--- config.mk ---
export PLATFORM = asap7
export DESIGN_NAME = load_store_unit_flat
export DESIGN_NICKNAME = d
export VERILOG_FILES = /design/src/rtl/lsu_pkg.sv /design/src/rtl/lsu_if.sv /design/src/rtl/lsu_stack_ptr.sv /design/src/rtl/load_store_unit.sv /design/src/flat_wrapper.sv
export SDC_FILE = /design/constraint.sdc
export NUM_CORES = 1
export LEC_CHECK = 0
export BUFFER_PORTS_ARGS = -buffer_cell BUFx2_ASAP7_75t_R
export CAP_MARGIN = 20
export CORE_AREA = 1.5 1.5 7.9 11.3
export CORNER = TC
export DETAILED_ROUTE_END_ITERATION = 10
export DIE_AREA = 0 0 9.4 12.8
export GPL_ROUTABILITY_DRIVEN = 0
export PLACE_DENSITY = 0.8
export SYNTH_ARGS = -nofsm -noshare
export SYNTH_HDL_FRONTEND = slang
export SYNTH_SLANG_ARGS = --single-unit
export TNS_END_PERCENT = 50
--- constraint.sdc ---
# times in ps, capacitances in fF
create_clock -name clk -period 390 [get_ports clk]
set_input_delay 58.5 -clock clk [delete_from_list [all_inputs] [get_ports clk]]
set_output_delay 58.5 -clock clk [all_outputs]
set_load 3 [all_outputs]
--- src/rtl/lsu_pkg.sv ---
// Shared types and widths for the load/store unit.
// Imported by the interfaces, the stack pointer and the top level.
package lsu_pkg;

    localparam int OP_W   = 2;
    localparam int DATA_W = 8;
    localparam int ADDR_W = 8;

    typedef enum logic [OP_W-1:0] {
        LOAD  = 2'b00,
        STORE = 2'b01,
        PUSH  = 2'b10,
        POP   = 2'b11
    } lsu_op_e;

    typedef enum logic [1:0] {
        IDLE   = 2'b00,
        ACCESS = 2'b01,
        RESP   = 2'b10
    } lsu_state_e;

endpackage

--- src/rtl/lsu_if.sv ---
// Request/response handshake bundle and data memory port bundle.
// The master side is the requester (or the LSU, for the memory port).
interface lsu_if;
    import lsu_pkg::*;

    logic              req_valid;
    logic              req_ready;
    lsu_op_e           req_op;
    logic [ADDR_W-1:0] req_addr;
    logic [DATA_W-1:0] req_wdata;
    logic              rsp_valid;
    logic              rsp_ready;
    logic [DATA_W-1:0] rsp_data;
    logic              rsp_err;

    modport master (
        output req_valid, req_op, req_addr, req_wdata, rsp_ready,
        input  req_ready, rsp_valid, rsp_data, rsp_err
    );

    modport slave (
        input  req_valid, req_op, req_addr, req_wdata, rsp_ready,
        output req_ready, rsp_valid, rsp_data, rsp_err
    );
endinterface

interface lsu_mem_if;
    import lsu_pkg::*;

    logic [ADDR_W-1:0] mem_addr;
    logic [DATA_W-1:0] mem_wdata;
    logic              mem_we;
    logic              mem_re;
    logic [DATA_W-1:0] mem_rdata;

    modport master (
        output mem_addr, mem_wdata, mem_we, mem_re,
        input  mem_rdata
    );

    modport slave (
        input  mem_addr, mem_wdata, mem_we, mem_re,
        output mem_rdata
    );
endinterface

--- src/rtl/lsu_stack_ptr.sv ---
// Stack pointer register; SP points at the next free slot and grows down.
// Strobes are ignored when they would cross the full/empty bounds.
module lsu_stack_ptr
    import lsu_pkg::*;
#(
    parameter logic [ADDR_W-1:0] STACK_TOP   = 8'hFF,
    parameter logic [ADDR_W-1:0] STACK_LIMIT = 8'hC0
) (
    input  logic              clk,
    input  logic              reset,
    input  logic              push,
    input  logic              pop,
    output logic [ADDR_W-1:0] sp,
    output logic              full,
    output logic              empty
);

    localparam logic [ADDR_W-1:0] FULL_SP = STACK_LIMIT - 8'd1;

    logic [ADDR_W-1:0] sp_q;
    logic [ADDR_W-1:0] sp_d;

    assign full  = (sp_q == FULL_SP);
    assign empty = (sp_q == STACK_TOP);
    assign sp    = sp_q;

    always_comb begin
        sp_d = sp_q;
        if (push && !full) begin
            sp_d = sp_q - 8'd1;
        end else if (pop && !empty) begin
            sp_d = sp_q + 8'd1;
        end
    end

    always_ff @(posedge clk or posedge reset) begin
        if (reset) begin
            sp_q <= STACK_TOP;
        end else begin
            sp_q <= sp_d;
        end
    end

endmodule

--- src/rtl/load_store_unit.sv ---
// Load/store unit: one request at a time, IDLE -> ACCESS -> RESP.
// Memory strobes are decoded from registered state only.
module load_store_unit
    import lsu_pkg::*;
#(
    parameter logic [ADDR_W-1:0] STACK_TOP   = 8'hFF,
    parameter logic [ADDR_W-1:0] STACK_LIMIT = 8'hC0
) (
    input  logic              clk,
    input  logic              reset,
    lsu_if.slave              req,
    lsu_mem_if.master         mem,
    output logic [ADDR_W-1:0] sp
);

    lsu_state_e        state_q, state_d;
    lsu_op_e           op_q, op_d;
    logic [ADDR_W-1:0] addr_q, addr_d;
    logic [DATA_W-1:0] wdata_q, wdata_d;
    logic [DATA_W-1:0] rsp_data_q, rsp_data_d;
    logic              rsp_err_q, rsp_err_d;

    logic              sp_push;
    logic              sp_pop;
    logic              sp_full;
    logic              sp_empty;
    logic [ADDR_W-1:0] sp_cur;

    logic [ADDR_W-1:0] mem_addr_c;
    logic [DATA_W-1:0] mem_wdata_c;
    logic              mem_we_c;
    logic              mem_re_c;

    lsu_stack_ptr #(
        .STACK_TOP   (STACK_TOP),
        .STACK_LIMIT (STACK_LIMIT)
    ) u_sp (
        .clk   (clk),
        .reset (reset),
        .push  (sp_push),
        .pop   (sp_pop),
        .sp    (sp_cur),
        .full  (sp_full),
        .empty (sp_empty)
    );

    always_comb begin
        state_d     = state_q;
        op_d        = op_q;
        addr_d      = addr_q;
        wdata_d     = wdata_q;
        rsp_data_d  = rsp_data_q;
        rsp_err_d   = rsp_err_q;
        sp_push     = 1'b0;
        sp_pop      = 1'b0;
        mem_addr_c  = '0;
        mem_wdata_c = '0;
        mem_we_c    = 1'b0;
        mem_re_c    = 1'b0;

        unique case (state_q)
            IDLE: begin
                if (req.req_valid) begin
                    op_d       = req.req_op;
                    addr_d     = req.req_addr;
                    wdata_d    = req.req_wdata;
                    rsp_data_d = '0;
                    rsp_err_d  = 1'b0;
                    state_d    = ACCESS;
                end
            end
            ACCESS: begin
                state_d = RESP;
                unique case (op_q)
                    LOAD: begin
                        mem_addr_c = addr_q;
                        mem_re_c   = 1'b1;
                        rsp_data_d = mem.mem_rdata;
                    end
                    STORE: begin
                        mem_addr_c  = addr_q;
                        mem_wdata_c = wdata_q;
                        mem_we_c    = 1'b1;
                    end
                    PUSH: begin
                        if (sp_full) begin
                            rsp_err_d = 1'b1;
                        end else begin
                            mem_addr_c  = sp_cur;
                            mem_wdata_c = wdata_q;
                            mem_we_c    = 1'b1;
                            sp_push     = 1'b1;
                        end
                    end
                    POP: begin
                        // Empty stack: flag underflow, never touch memory.
                        if (sp_empty) begin
                            rsp_err_d  = 1'b1;
                            rsp_data_d = '0;
                        end else begin
                            mem_addr_c = sp_cur + 8'd1;
                            mem_re_c   = 1'b1;
                            rsp_data_d = mem.mem_rdata;
                            sp_pop     = 1'b1;
                        end
                    end
                    default: ;
                endcase
            end
            RESP: begin
                if (req.rsp_ready) begin
                    state_d = IDLE;
                end
            end
            default: state_d = IDLE;
        endcase
    end

    always_ff @(posedge clk or posedge reset) begin
        if (reset) begin
            state_q    <= IDLE;
            op_q       <= LOAD;
            addr_q     <= '0;
            wdata_q    <= '0;
            rsp_data_q <= '0;
            rsp_err_q  <= 1'b0;
        end else begin
            state_q    <= state_d;
            op_q       <= op_d;
            addr_q     <= addr_d;
            wdata_q    <= wdata_d;
            rsp_data_q <= rsp_data_d;
            rsp_err_q  <= rsp_err_d;
        end
    end

    assign req.req_ready = (state_q == IDLE);
    assign req.rsp_valid = (state_q == RESP);
    assign req.rsp_data  = rsp_data_q;
    assign req.rsp_err   = rsp_err_q;

    assign mem.mem_addr  = mem_addr_c;
    assign mem.mem_wdata = mem_wdata_c;
    assign mem.mem_we    = mem_we_c;
    assign mem.mem_re    = mem_re_c;

    assign sp = sp_cur;

endmodule

--- src/flat_wrapper.sv ---
// flat-port wrapper written by rule: the top's interface ports become plain ports
module load_store_unit_flat import lsu_pkg::*;
#(
    parameter logic [ADDR_W-1:0] STACK_TOP   = 8'hFF,
    parameter logic [ADDR_W-1:0] STACK_LIMIT = 8'hC0
)
  (clk, reset, sp, req_req_valid, req_req_op, req_req_addr, req_req_wdata, req_rsp_ready, req_req_ready, req_rsp_valid, req_rsp_data, req_rsp_err, mem_mem_addr, mem_mem_wdata, mem_mem_we, mem_mem_re, mem_mem_rdata);
  lsu_if req_i ();
  lsu_mem_if mem_i ();
  input  logic clk;
  input  logic reset;
  output logic [ADDR_W-1:0] sp;
  input wire logic [$bits(req_i.req_valid)-1:0] req_req_valid;
  input wire logic [$bits(req_i.req_op)-1:0] req_req_op;
  input wire logic [$bits(req_i.req_addr)-1:0] req_req_addr;
  input wire logic [$bits(req_i.req_wdata)-1:0] req_req_wdata;
  input wire logic [$bits(req_i.rsp_ready)-1:0] req_rsp_ready;
  output wire logic [$bits(req_i.req_ready)-1:0] req_req_ready;
  output wire logic [$bits(req_i.rsp_valid)-1:0] req_rsp_valid;
  output wire logic [$bits(req_i.rsp_data)-1:0] req_rsp_data;
  output wire logic [$bits(req_i.rsp_err)-1:0] req_rsp_err;
  output wire logic [$bits(mem_i.mem_addr)-1:0] mem_mem_addr;
  output wire logic [$bits(mem_i.mem_wdata)-1:0] mem_mem_wdata;
  output wire logic [$bits(mem_i.mem_we)-1:0] mem_mem_we;
  output wire logic [$bits(mem_i.mem_re)-1:0] mem_mem_re;
  input wire logic [$bits(mem_i.mem_rdata)-1:0] mem_mem_rdata;
  assign req_i.req_valid = req_req_valid;
  assign req_i.req_op = req_req_op;
  assign req_i.req_addr = req_req_addr;
  assign req_i.req_wdata = req_req_wdata;
  assign req_i.rsp_ready = req_rsp_ready;
  assign req_req_ready = req_i.req_ready;
  assign req_rsp_valid = req_i.rsp_valid;
  assign req_rsp_data = req_i.rsp_data;
  assign req_rsp_err = req_i.rsp_err;
  assign mem_mem_addr = mem_i.mem_addr;
  assign mem_mem_wdata = mem_i.mem_wdata;
  assign mem_mem_we = mem_i.mem_we;
  assign mem_mem_re = mem_i.mem_re;
  assign mem_i.mem_rdata = mem_mem_rdata;
  load_store_unit #(.STACK_TOP(STACK_TOP), .STACK_LIMIT(STACK_LIMIT)) u_core (.clk(clk), .reset(reset), .req(req_i), .mem(mem_i), .sp(sp));
endmodule
# == Word level (Yosys, flattened, before mapping) ==
# Index checks and enable logic that the tools add are counted.
# classes
bitwise_logic,0
eq_ne,13
reduce_logical,13
n_lt_le_gt_ge,0
n_mul,0
n_shift,0
add_sub_neg,2
n_div,0
mux,31
# ops
cell,count
$mux 8,9
$pmux 8 s2,3
$pmux 8 s3,1
$eq 8x8->1 const B,2
$mux 1,11
$add 8x1->8 const B,1
$pmux 1 s2,4
$sub 8x1->8 const B,1
$eq 2x2->1 const B,3
$ne 3x2->1 const B,2
$ne 3x3->1 const B,2
$pmux 2 s3,1
$reduce_and 5->1,1
$eq 2x1->1 const B,2
$logic_not 2->1,2
$mux 2,2
$ne 2x2->1 const B,2
$reduce_and 2->1,2
$reduce_bool 2->1,2
$reduce_and 3->1,1
$logic_and 1x1->1,2
$logic_not 1->1,2
$reduce_or 2->1,1
# word_totals
wordCells,66
n_memories,0
mem_bits_rw,0
rom_bits,0
regBits,37
output_inout_bits,37
latchBits,0

# == Logic depth before layout (Yosys ltp) ==
# Gate-level depths: netlist of the first run.
# logic_depth
ltp_word,7
depth_mapped,7

# == By module ==
# Synthesis of the first run repeated with hierarchy kept, for this count alone.
# hier_totals
hier_cells,245
area_unflattened_um2,33.724
# modules_own_cells
module,cells_each,area_each_um2,seq_area_each_um2,n_inst
load_store_unit,179,24.946,10.993,1
lsu_stack_ptr,66,8.777,3.033,1

# == Least setup slack after synthesis of the first run ==
# Ideal clock, no wire load.
# synth_timing
path_type,reg-to-output
from,register u_core.u_sp.sp_q[2] (netlist: u_core.u_sp.sp[2])
to,output mem_mem_wdata[0]
stages_incl_launch_ff,8
slack_ps,50.3
t_arrival_ps,281.2
path_cell_list,DFFASRHQNx1 -> BUFx6f -> OR5x1 -> OR3x2 -> NAND2x1 -> AO21x1 -> BUFx2 -> NOR2x1
# synth_via
elab_chain_cells,4
# synth_lines
element,line_no,text
start: declaration,lsu_stack_ptr.sv:20,logic [ADDR_W-1:0] sp_q;
start signal: assignment,lsu_stack_ptr.sv:40,sp_q <= sp_d;
$eq 8x8->1,lsu_stack_ptr.sv:23,assign full = (sp_q == FULL_SP);
$mux 8,load_store_unit.sv:86,if (sp_full) begin
$pmux 8 s2,load_store_unit.sv:74,unique case (op_q)
$mux 8,load_store_unit.sv:61,unique case (state_q)
end: declaration,flat_wrapper.sv:23,output wire logic [$bits(mem_i.mem_wdata)-1:0] mem_mem_wdata;
# No other way between the ends.

# == Worst setup path in the final report of the first run ==
# layout_timing
from,register u_core.u_sp.sp_q[2] (netlist: u_core.u_sp.sp[2])
to,output mem_mem_addr[0]
# layout_via
elab_chain_cells,4
elab_cells_between_ends,6
# layout_lines
element,line_no,text
"$eq 8x8->1, on equally long branches","lsu_stack_ptr.sv:23, lsu_stack_ptr.sv:24",
"$mux 8, on equally long branches","load_store_unit.sv:86, load_store_unit.sv:97",
$pmux 8 s3 *,load_store_unit.sv:74,
$mux 8 *,load_store_unit.sv:61,
end: declaration,flat_wrapper.sv:22,output wire logic [$bits(mem_i.mem_addr)-1:0] mem_mem_addr;
# Every way passes the cells marked *; elsewhere a longest branch is shown, timed or not.

==> results of run 1 <==
layout by cell type, fill, tap and decap left out, drive strengths merged, types with 2 or more instances in the layout:
cell / count
BUF: 87
DFFASRHQN: 37
TIEHI: 37
INV: 34
OA21: 21
NAND2: 21
NOR2: 18
AO32: 14
AO21: 12
AND2: 11
XNOR2: 11
OR3: 7
AND3: 7
OR2: 6
AO221: 4
OA211: 3
AOI21: 3
OAI21: 2
power by group through the flow:
| stage | combinational, uW | clock [uW] | sequential (uW) |
|---|---|---|---|
| 2_1_floorplan | 298 | 0 | 212 |
| 3_3_place_gp | 366 | 0 | 214 |
| 3_5_place_dp | 369 | 0 | 215 |
| 4_1_cts | 381 | 63.4 | 208 |
| 5_1_grt | 413 | 66.9 | 211 |
| 6_report | 394 | 62.3 | 208 |
worst paths after layout:
kind | start | depth (start not counted) | slack (ps) | end
max in group asynchronous | reset | 3 | 233 | u_core.addr_q[2]
worst min register to register | u_core.addr_q[1] | 2 | 68 | u_core.addr_q[1]
worst max-delay path | u_core.u_sp.sp[2] | 6 | -1 | mem_mem_addr[0]
worst max register to register | u_core.u_sp.sp[2] | 6 | 80 | u_core.u_sp.sp[7]
worst min-delay path | mem_mem_rdata[7] | 2 | 16 | u_core.req.rsp_data[7]
min in group asynchronous | reset | 2 | 47 | u_core.addr_q[1]
state kept, by name (all words and copies together), names as in the netlist:
| signal | cells |
|---|---|
| u_core.u_sp.sp | 8 |
| u_core.req.rsp_err | 1 |
| u_core.wdata_q | 8 |
| u_core.state_q | 2 |
| u_core.op_q | 2 |
| u_core.addr_q | 8 |
| u_core.req.rsp_data | 8 |
cells by family after synthesis:
kind of cell / Yosys count
buffers and inverters: 44
AND/OR/NAND/NOR: 76
AO/OA/AOI/OAI: 61
other: 1
XOR/XNOR: 11
flip-flops: 37
repair_timing:
| action | CTS | global route |
|---|---|---|
| setup buffers | 1 | 5 |
| gates resized for setup | 11 | 14 |
| setup endpoints to repair | 14 | 15 |
| cloned | 1 | 0 |
| pin swaps | 5 | 8 |
| hold endpoints to repair | 0 | 0 |
layout make-up:
| class | count | area, um2 | share of cell area |
|---|---|---|---|
| Clock inverter | 2 | 0.160 | 0.00381 |
| Timing Repair Buffer | 81 | 6.47 | 0.154 |
| Clock buffer | 6 | 0.539 | 0.0128 |
| Tap cell | 70 | 2.04 | 0.0484 |
| Tie cell | 37 | 1.62 | 0.0384 |
| Inverter | 32 | 1.41 | 0.0336 |
| Multi-Input combinational cell | 149 | 15.9 | 0.376 |
| Sequential cell | 37 | 14.0 | 0.333 |
routing by layer:
metal  GRT usage  share of wire
M7             0              0
M6             0              0
M5        0.0299          0.057
M4        0.0316           0.13
M3         0.153           0.51
M2         0.134           0.30
through the flow:
step                total power, uW  setup WS, ps
floorplan                       509          50.3
global route                    690         -9.26
global placement                580          34.4
finish                          664         -1.06
detailed placement              583          29.6
CTS                             653         -6.55
==> results.md, run 1 <==
Worst setup path:
- STA puts the critical path data required time at 332 ps.
- Grouping stages by cell kind, the critical path spends the most delay in simple AND/OR/NAND/NOR gates.
- The critical path is of the register to primary output type.
- The library cell contributing the largest single delay on the critical path is DFFASRHQNx1_ASAP7_75t_R.
- STA puts the critical path data arrival time at 333 ps.
- STA classifies the critical path startpoint as a register.
- The number of buffers and inverters on the critical path is 1.
- The delay contributed by the slowest stage of the critical path is 67 ps.
- The critical path goes through OR5x1 > OR3x2 > AND3x1 > AO21x1 > OA211x2 > BUFx6f.
- The maximum fanout along the worst path is 7.
- The critical path endpoint category is a primary output.

Floorplanning:
- The die covers 120 um2.
- The region available for standard cell placement spans 60.2 um2.
- In this run the core area contains 35 standard-cell rows.
- The starting density of the core is 0.530.
- From bottom edge to top edge, the die measures 12.8 um.
- The I/O pin total is 67.
- The die is 9.40 um wide.

Layout:
- The area added between synthesis and finish is 32.0%.
- The number of non-filler instances in the completed layout is 414.
- The number of nets in the layout is 373.
- The finished cells cover 42.1 um2.
- The filler cell count is 345.
- At the end of the flow the core is filled with cells to 0.700.
- The share of post-route cells with drive strength above 1 is 0.430.
- 0 antenna diodes ended up in the layout.

Route:
- The number of iterations in the first detailed-routing pass is 4.
- The via count is 2529.
- The M4 layer wire length in the routed design is 87 um.
- The detail-routed via count per cell is 6.11.
- The count of nets left with antenna violations once routing finished came out at 0.
- After detailed routing, the number of remaining DRC violations is 0.
- The starting DRC count in detailed routing is 59.
- The sum of routed wire length over all layers is 690 um.
- The routed length on M2 is 210 um.
- Summed over all nets, wire length on M3 after detailed routing comes to 353 um.
- After detailed routing, the average wire length per cell comes to 1.67 um.

Clock network:
- The count of H-tree levels built during CTS is 2.
- The number of buffers inserted by hold repair at cts is 0.
- Counting the buffers created by CTS gives 5.
- TritonCTS built the clock tree.
- The clock latency reported for the late side of the worst-skew pair is 52 ps.
- Clock-pin slew was measured on the worst setup and hold paths at 37 ps.
- The buffer levels on the longest clock path is 2.
- CTS saw 37 sinks.
- The cell at the root of the clock tree is BUFx2_ASAP7_75t_R.

Placed design:
- During placement, the flow inserted port buffers numbering 66.
- The standard cell area after detailed placement is 40.1 um2.
- After detailed placement, the design holds a cell count of 399.
- The detailed placement HPWL is 534 um.

Yosys:
- In the post-synthesis netlist, the cell with the most instances is DFFASRHQNx1_ASAP7_75t_R.
- Synthesis inferred 37 register bits.
- The leading area contributor after synthesis is DFFASRHQNx1_ASAP7_75t_R.
- After technology mapping, the gate count stands at 230.
- The synthesized-area fraction occupied by xor and xnor cells is 0.0557.
- After synthesis, the most frequently instantiated cells are 37 x DFFASRHQNx1_ASAP7_75t_R, 32 x INVx1_ASAP7_75t_R, 21 x NAND2x1_ASAP7_75t_R, 21 x OA21x2_ASAP7_75t_R, 18 x NOR2x1_ASAP7_75t_R.
- Of the total synthesized cell area, the portion taken by full adders, half adders and majority gates is 0.
- After synthesis, the largest family of logic cells by area is simple AND/OR/NAND/NOR gates.
- The share of the synthesized area in the top cell type is 0.439.
- For this run, the register share of the synthesized area comes to 0.439.
- The per-instance average area after synthesis is 0.139 um2.
- By area the synthesized netlist is led by DFFASRHQNx1_ASAP7_75t_R 44%, OA21x2_ASAP7_75t_R 6.7%, NAND2x1_ASAP7_75t_R 5.8%.
- The number of warnings issued by yosys is 1.
- The area share of and/or/nand/nor cells after synthesis is 0.216.
- The proportion of synthesized flip-flops having asynchronous set or reset is 1.00.
- The mapped netlist covers 31.9 um2.
- The netlist uses 32 different library cells.
- The flip-flop cell with the highest count after synthesis is DFFASRHQNx1_ASAP7_75t_R.
- The compound-gate portion of the synthesized area is 0.211.

Status:
- The flow ran to the end, but the final reports show violations.
- The checks that failed: setup timing.

Power and ir drop:
- The leakage power is 0.0313 uW.
- Of the total power, the share spent switching nets is 0.414.
- The part of the power in combinational logic is 0.593.
- IR analysis of the VDD net gives a maximum drop of 2.79 mV.
- The internal portion of total power is 389 uW.
- The share of total power dissipated in the clock network is 0.094.
- The power density normalized to cell area is 15800 nW/um2.
- The share of total power in sequential cells is 0.313.
- For this design the total switching power over the nets is 275 uW.

STA:
- The transition at the pin with the smallest max-transition slack is 197 ps.
- The worst pin sits at a relative slew slack of 0.383.
- The total count of hold-check failures in the final report came to 0.
- Derived from the worst setup path, the maximum achievable clock frequency is 2560 MHz.
- The total negative slack is -1.06 ps.
- The ratio of final minimum period to clock period is 1.00.
- The hold slack is 16.2 ps.
- For the finished layout, the period the worst path requires is 391 ps.
- Setup violations remaining at the end of the flow were counted as 1.
- The least setup slack across all paths after layout is -1.06 ps.
- The total count of max-transition violations in the final report is 0.
- Setup repair after global routing could not meet its margin everywhere.
- The post-route clock skew is 4.61 ps.

Global route:
- The pin count of the biggest net entering global routing is 42.
- The total overflow left after global routing is 0.
- The number of global-route vias before repair is 2451.
- The overall routing resource usage is 0.0716.
- The first global-routing pass estimated 1.13 mm of wire.

Worst hold path:
- The tightest min-delay check is of the primary input to register type.

Run:
- Across the run, the number of max-cap violations was 0.
Note: power is estimated with default switching activity, not from simulation.
==> inputs of run 2 (changes only) <==
Settings changed: ABC_AREA from default to 1, CORE_AREA 1.5 1.5 7.9 11.3 to 1.5 1.5 8.2 11.7, DIE_AREA 0 0 9.4 12.8 to 0 0 9.7 13.2, PLACE_DENSITY 0.8 to 0.81, TNS_END_PERCENT 50 to default.
==> run 2 against run 1 <==
  * The flow now finishes without violations
  * First-iteration DRC count fell by 46%
  * Clock skew is essentially flat
  * Power up 11%
  * Combinational power up 14%
  * Critical path depth grew 2
  * Worst setup slack improved by 17 ps
  * Via count grew 5.6%
  * Synthesized cell count grew 16%
  * Utilization decreased by 0.057 points
  * Register-to-register slack gained 4 ps
  * Critical path type unchanged
  * Critical endpoint is now mem_mem_addr[7]
  * Largest cell class unchanged
  * Highest routed layer unchanged
==> results.md, run 2 <==
Yosys:
- The post-synthesis register bit count was 37 (unchanged).
- Ranking of synthesized cells by instance count: 39 x NOR2x1_ASAP7_75t_R, 38 x INVx1_ASAP7_75t_R, 37 x DFFASRHQNx1_ASAP7_75t_R, 25 x AO21x1_ASAP7_75t_R, 16 x NAND2x1_ASAP7_75t_R (was 37 x DFFASRHQNx1_ASAP7_75t_R, 32 x INVx1_ASAP7_75t_R, 21 x NAND2x1_ASAP7_75t_R, 21 x OA21x2_ASAP7_75t_R, 18 x NOR2x1_ASAP7_75t_R).
- The most frequently used cell type in the post-synthesis netlist is NOR2x1_ASAP7_75t_R (was DFFASRHQNx1_ASAP7_75t_R).
- The share of the synthesized area in the top cell type came to 0.393 (was 0.439).
- The synthesized netlist cell count is 266 (was 230).
- The leading area contributor after synthesis is DFFASRHQNx1_ASAP7_75t_R (unchanged).
- The flip-flop cell with the highest count after synthesis is DFFASRHQNx1_ASAP7_75t_R (unchanged).
- The post-synthesis instance area is 35.7 um2 (was 31.9 um2).
- The number of warnings issued by yosys is 1 (unchanged).
- The proportion of synthesized flip-flops having asynchronous set or reset came to 1.00 (unchanged).
- The sequential area share after synthesis is 0.393 (was 0.439).
- Synth area leaders: DFFASRHQNx1_ASAP7_75t_R 39%, NOR2x1_ASAP7_75t_R 9.6%, AO21x1_ASAP7_75t_R 6.1% (was DFFASRHQNx1_ASAP7_75t_R 44%, OA21x2_ASAP7_75t_R 6.7%, NAND2x1_ASAP7_75t_R 5.8%).
- The per-instance average area after synthesis is 0.134 um2 (was 0.139 um2).
- The number of distinct library cells after synthesis came to 27 (was 32).

Layout:
- The number of non-filler instances in the completed layout came to 467 (was 414).
- The number of nets in the layout was 422 (was 373).
- The share of post-route cells with drive strength above 1 is 0.389 (was 0.430).
- The post-route core utilization is 0.699 (was 0.700).
- The most common library cell in the layout ignoring fill and taps is BUFx2_ASAP7_75t_R (unchanged).
- The number of diodes added for antenna fixing was 0 (unchanged).
- The area added between synthesis and finish came to 30.0% (was 32.0%).
- The filler cell count is 365 (was 345).
- Commonest non-fill, non-tap cells in the layout: 72 x BUFx2_ASAP7_75t_R, 39 x NOR2x1_ASAP7_75t_R, 37 x INVx1_ASAP7_75t_R, 37 x DFFASRHQNx1_ASAP7_75t_R, 37 x TIEHIx1_ASAP7_75t_R (was 55 x BUFx2_ASAP7_75t_R, 37 x DFFASRHQNx1_ASAP7_75t_R, 37 x TIEHIx1_ASAP7_75t_R).

Worst setup path:
- Cell-by-cell trace of the critical path: NOR2x2 > NAND2x2 > INVx2 > AOI21x1 > BUFx3 > AO21x1 > OA21x2 > BUFx2 (was OR5x1 > OR3x2 > AND3x1 > AO21x1 > OA211x2 > BUFx6f).
- The delay contributed by the slowest stage of the critical path is 73 ps (was 67 ps).
- The arrival time reported for the critical path endpoint was 316 ps (was 333 ps).
- The category of the most critical setup path is register to primary output (unchanged).
- The endpoint of the worst register-to-register path is u_core.u_sp.sp[0] (was u_core.u_sp.sp[7]).
- The critical path endpoint category is a primary output (unchanged).
- The worst reg-to-reg setup slack came to 84 ps (was 80 ps).
- The critical path launch point type is a register (unchanged).
- The maximum fanout along the worst path is 7 (unchanged).
- The path depth of the worst reg2reg path is 8 (was 6).
- The launching point of the worst reg2reg path is u_core.state_q[0] (was u_core.u_sp.sp[2]).
- The endpoint required time on the critical path is 332 ps (about the same).
- The library cell contributing the largest single delay on the critical path is DFFASRHQNx1_ASAP7_75t_R (unchanged).
- The count of buffering cells on the critical path with inverters included is 3 (was 1).
- The critical path's top delay family is flip-flops (was simple AND/OR/NAND/NOR gates).

Floorplanning:
- The die height is 13.2 um (was 12.8 um).
- The floorplan die width is 9.70 um (was 9.40 um).
- The I/O pin total came to 67 (unchanged).
- The floorplan die area was 128 um2 (was 120 um2).
- The area of the placeable core came to 66.4 um2 (was 60.2 um2).
- The number of placement rows is 37 (was 35).
- The starting density of the core is 0.538 (was 0.530).

Global route:
- The pin count of the biggest net entering global routing was 31 (was 42).
- The number of global-route vias before repair is 2598 (was 2451).
- The wire length of the first global-routing pass was 1.24 mm (was 1.13 mm).
- The overall routing resource usage came to 0.0739 (was 0.0716).
- The global route total overflow is 0 (unchanged).

Route:
- The number of iterations in the first detailed-routing pass is 2 (was 4).
- The number of DRC violations after detailed routing was 0 (unchanged).
- The sum of routed wire length over all layers came to 775 um (was 690 um).
- The starting DRC count in detailed routing is 32 (was 59).
- The remaining antenna violation count after routing is 0 (unchanged).
- The detail-routed via count per cell is 5.72 (was 6.11).
- The wire length per cell after detailed routing is 1.66 um (was 1.67 um).
- The via count is 2670 (was 2529).

Placed design:
- The detailed placement HPWL came to 604 um (was 534 um).
- The number of cells in the design after placement is 437 (was 399).
- The total of buffers placed on input and output ports was 66 (unchanged).

STA:
- The normalized max-slew margin is 0.683 (was 0.383).
- The maximum achievable frequency is 2670 MHz (was 2560 MHz).
- The transition at the pin with the smallest max-transition slack is 101 ps (was 197 ps).
- The final setup violation count is 0 (was 1).
- The total count of max-transition violations in the final report came to 0 (unchanged).
- The time the worst path needs with I/O delays and setup is 374 ps (was 391 ps).
- The ratio of final minimum period to clock period is 0.959 (was 1.00).
- The total count of hold-check failures in the final report is 0 (unchanged).
- The post-route clock skew came to 4.59 ps (was 4.61 ps).

Clock network:
- The clock slew at the register clock pins of the worst setup and hold paths is 35 ps (was 37 ps).
- The cell at the root of the clock tree is BUFx2_ASAP7_75t_R (unchanged).
- The CTS tree is done (unchanged).
- The count of H-tree levels built during CTS is 2 (unchanged).
- The number of buffers inserted by hold repair at cts came to 0 (unchanged).
- The buffer levels on the longest clock path is 2 (unchanged).
- The number of buffers added by the clock tree synthesis step is 5 (unchanged).
- The total clock sinks is 37 (unchanged).
- The clock latency reported for the late side of the worst-skew pair was 54 ps (was 52 ps).

Worst hold path:
- The worst hold path stage count was 3 (was 2).
- The kind of path behind the tightest hold check is primary input to register (unchanged).
- The worst hold endpoint is u_core.req.rsp_data[1] (was u_core.req.rsp_data[7]).
- The launch instance of the worst min-delay path is mem_mem_rdata[1] (was mem_mem_rdata[7]).

Power and ir drop:
- The power density normalized to cell area is 15800 nW/um2 (about the same).
- The leakage power is 0.0341 uW (was 0.0313 uW).
- The worst voltage drop across the vdd grid came to 3.55 mV (was 2.79 mV).

Run:
- The reported max-cap violation count is 0 (unchanged).

Status:
- Status: finished clean (was finished, violations left).
==> run 2: power by group <==
part           leakage (uW)  switching, uW  internal [uW]  total [uW]
combinational        0.0273            251            199         450
sequential          0.00609           46.2            175         222
clock              0.000725           37.9           25.2        63.0
total                0.0341            335            400         735
==> run 2: how the worst max path moves through the flow <==
| stage | depth (start not counted) | slack, ps | to | from |
|---|---|---|---|---|
| 2_1_floorplan | 8 | 51 | mem_mem_wdata[0] | u_core.op_q[1] |
| 3_3_place_gp | 9 | 55 | mem_mem_addr[7] | u_core.op_q[1] |
| 3_5_place_dp | 8 | 49 | mem_mem_wdata[5] | u_core.op_q[1] |
| 4_1_cts | 9 | 1 | mem_mem_re | u_core.op_q[1] |
| 5_1_grt | 8 | -0.5 | mem_mem_addr[7] | u_core.op_q[0] |
| 6_report | 8 | 16 | mem_mem_addr[7] | u_core.u_sp.sp[0] |
==> run 2: through the flow <==
step / power [uW] / setup WS [ps] / hold WS (ps) / TNS, ps / cell area (um2)
6_report: 735 / 15.9 / 15.4 / 0 / 46.4
5_1_grt: 763 / -0.502 / 9.89 / -0.502 / 46.4
4_1_cts: 713 / 1.05 / 14.0 / 0 / 45.3
3_5_place_dp: 632 / 49.4 / 57.7 / 0 / 43.7
3_3_place_gp: 628 / 55.2 / 57.8 / 0 / 43.7
2_1_floorplan: 567 / 51.0 / 55.7 / 0 / 37.3
==> run 2: logic make-up (layout without fill, tap and decap cells) <==
| group | after synthesis | after routing | share of synthesized area |
|---|---|---|---|
| simple gates | 87 | 87 | 0.241 |
| compound gates | 68 | 68 | 0.211 |
| buf+inv | 62 | 153 | 0.105 |
| flops | 37 | 37 | 0.393 |
| xor+xnor | 11 | 11 | 0.0494 |
| other cells | 1 | 37 | 0.00123 |
==> run 2: timing repair <==
item	4_1_cts	5_1_grt
endpoints found under the setup margin	14	10
pin swaps	1	2
setup buffers	11	11
resized for setup	1	3
==> run 2: tightest hold or removal path, delay by kind of cell <==
| family | cells | cell delay (ps) |
|---|---|---|
| buf+inv | 2 | 23 |
| compound gates | 1 | 8 |
==> run 2: area by class of cell <==
class	instances	area (um2)	area share
Tie cell	37	1.62	0.0349
Clock buffer	7	0.612	0.0132
Clock inverter	1	0.0729	0.00157
Timing Repair Buffer	98	7.67	0.165
Sequential cell	37	14.0	0.302
Tap cell	74	2.16	0.0465
Multi-Input combinational cell	166	18.0	0.387
Inverter	47	2.27	0.0490
==> run 2: layer usage <==
metal	GRT usage	wire length [um]
M2	0.127	236
M3	0.168	434
M4	0.0325	65
M5	0.0304	38
M6	0	0
M7	0	0
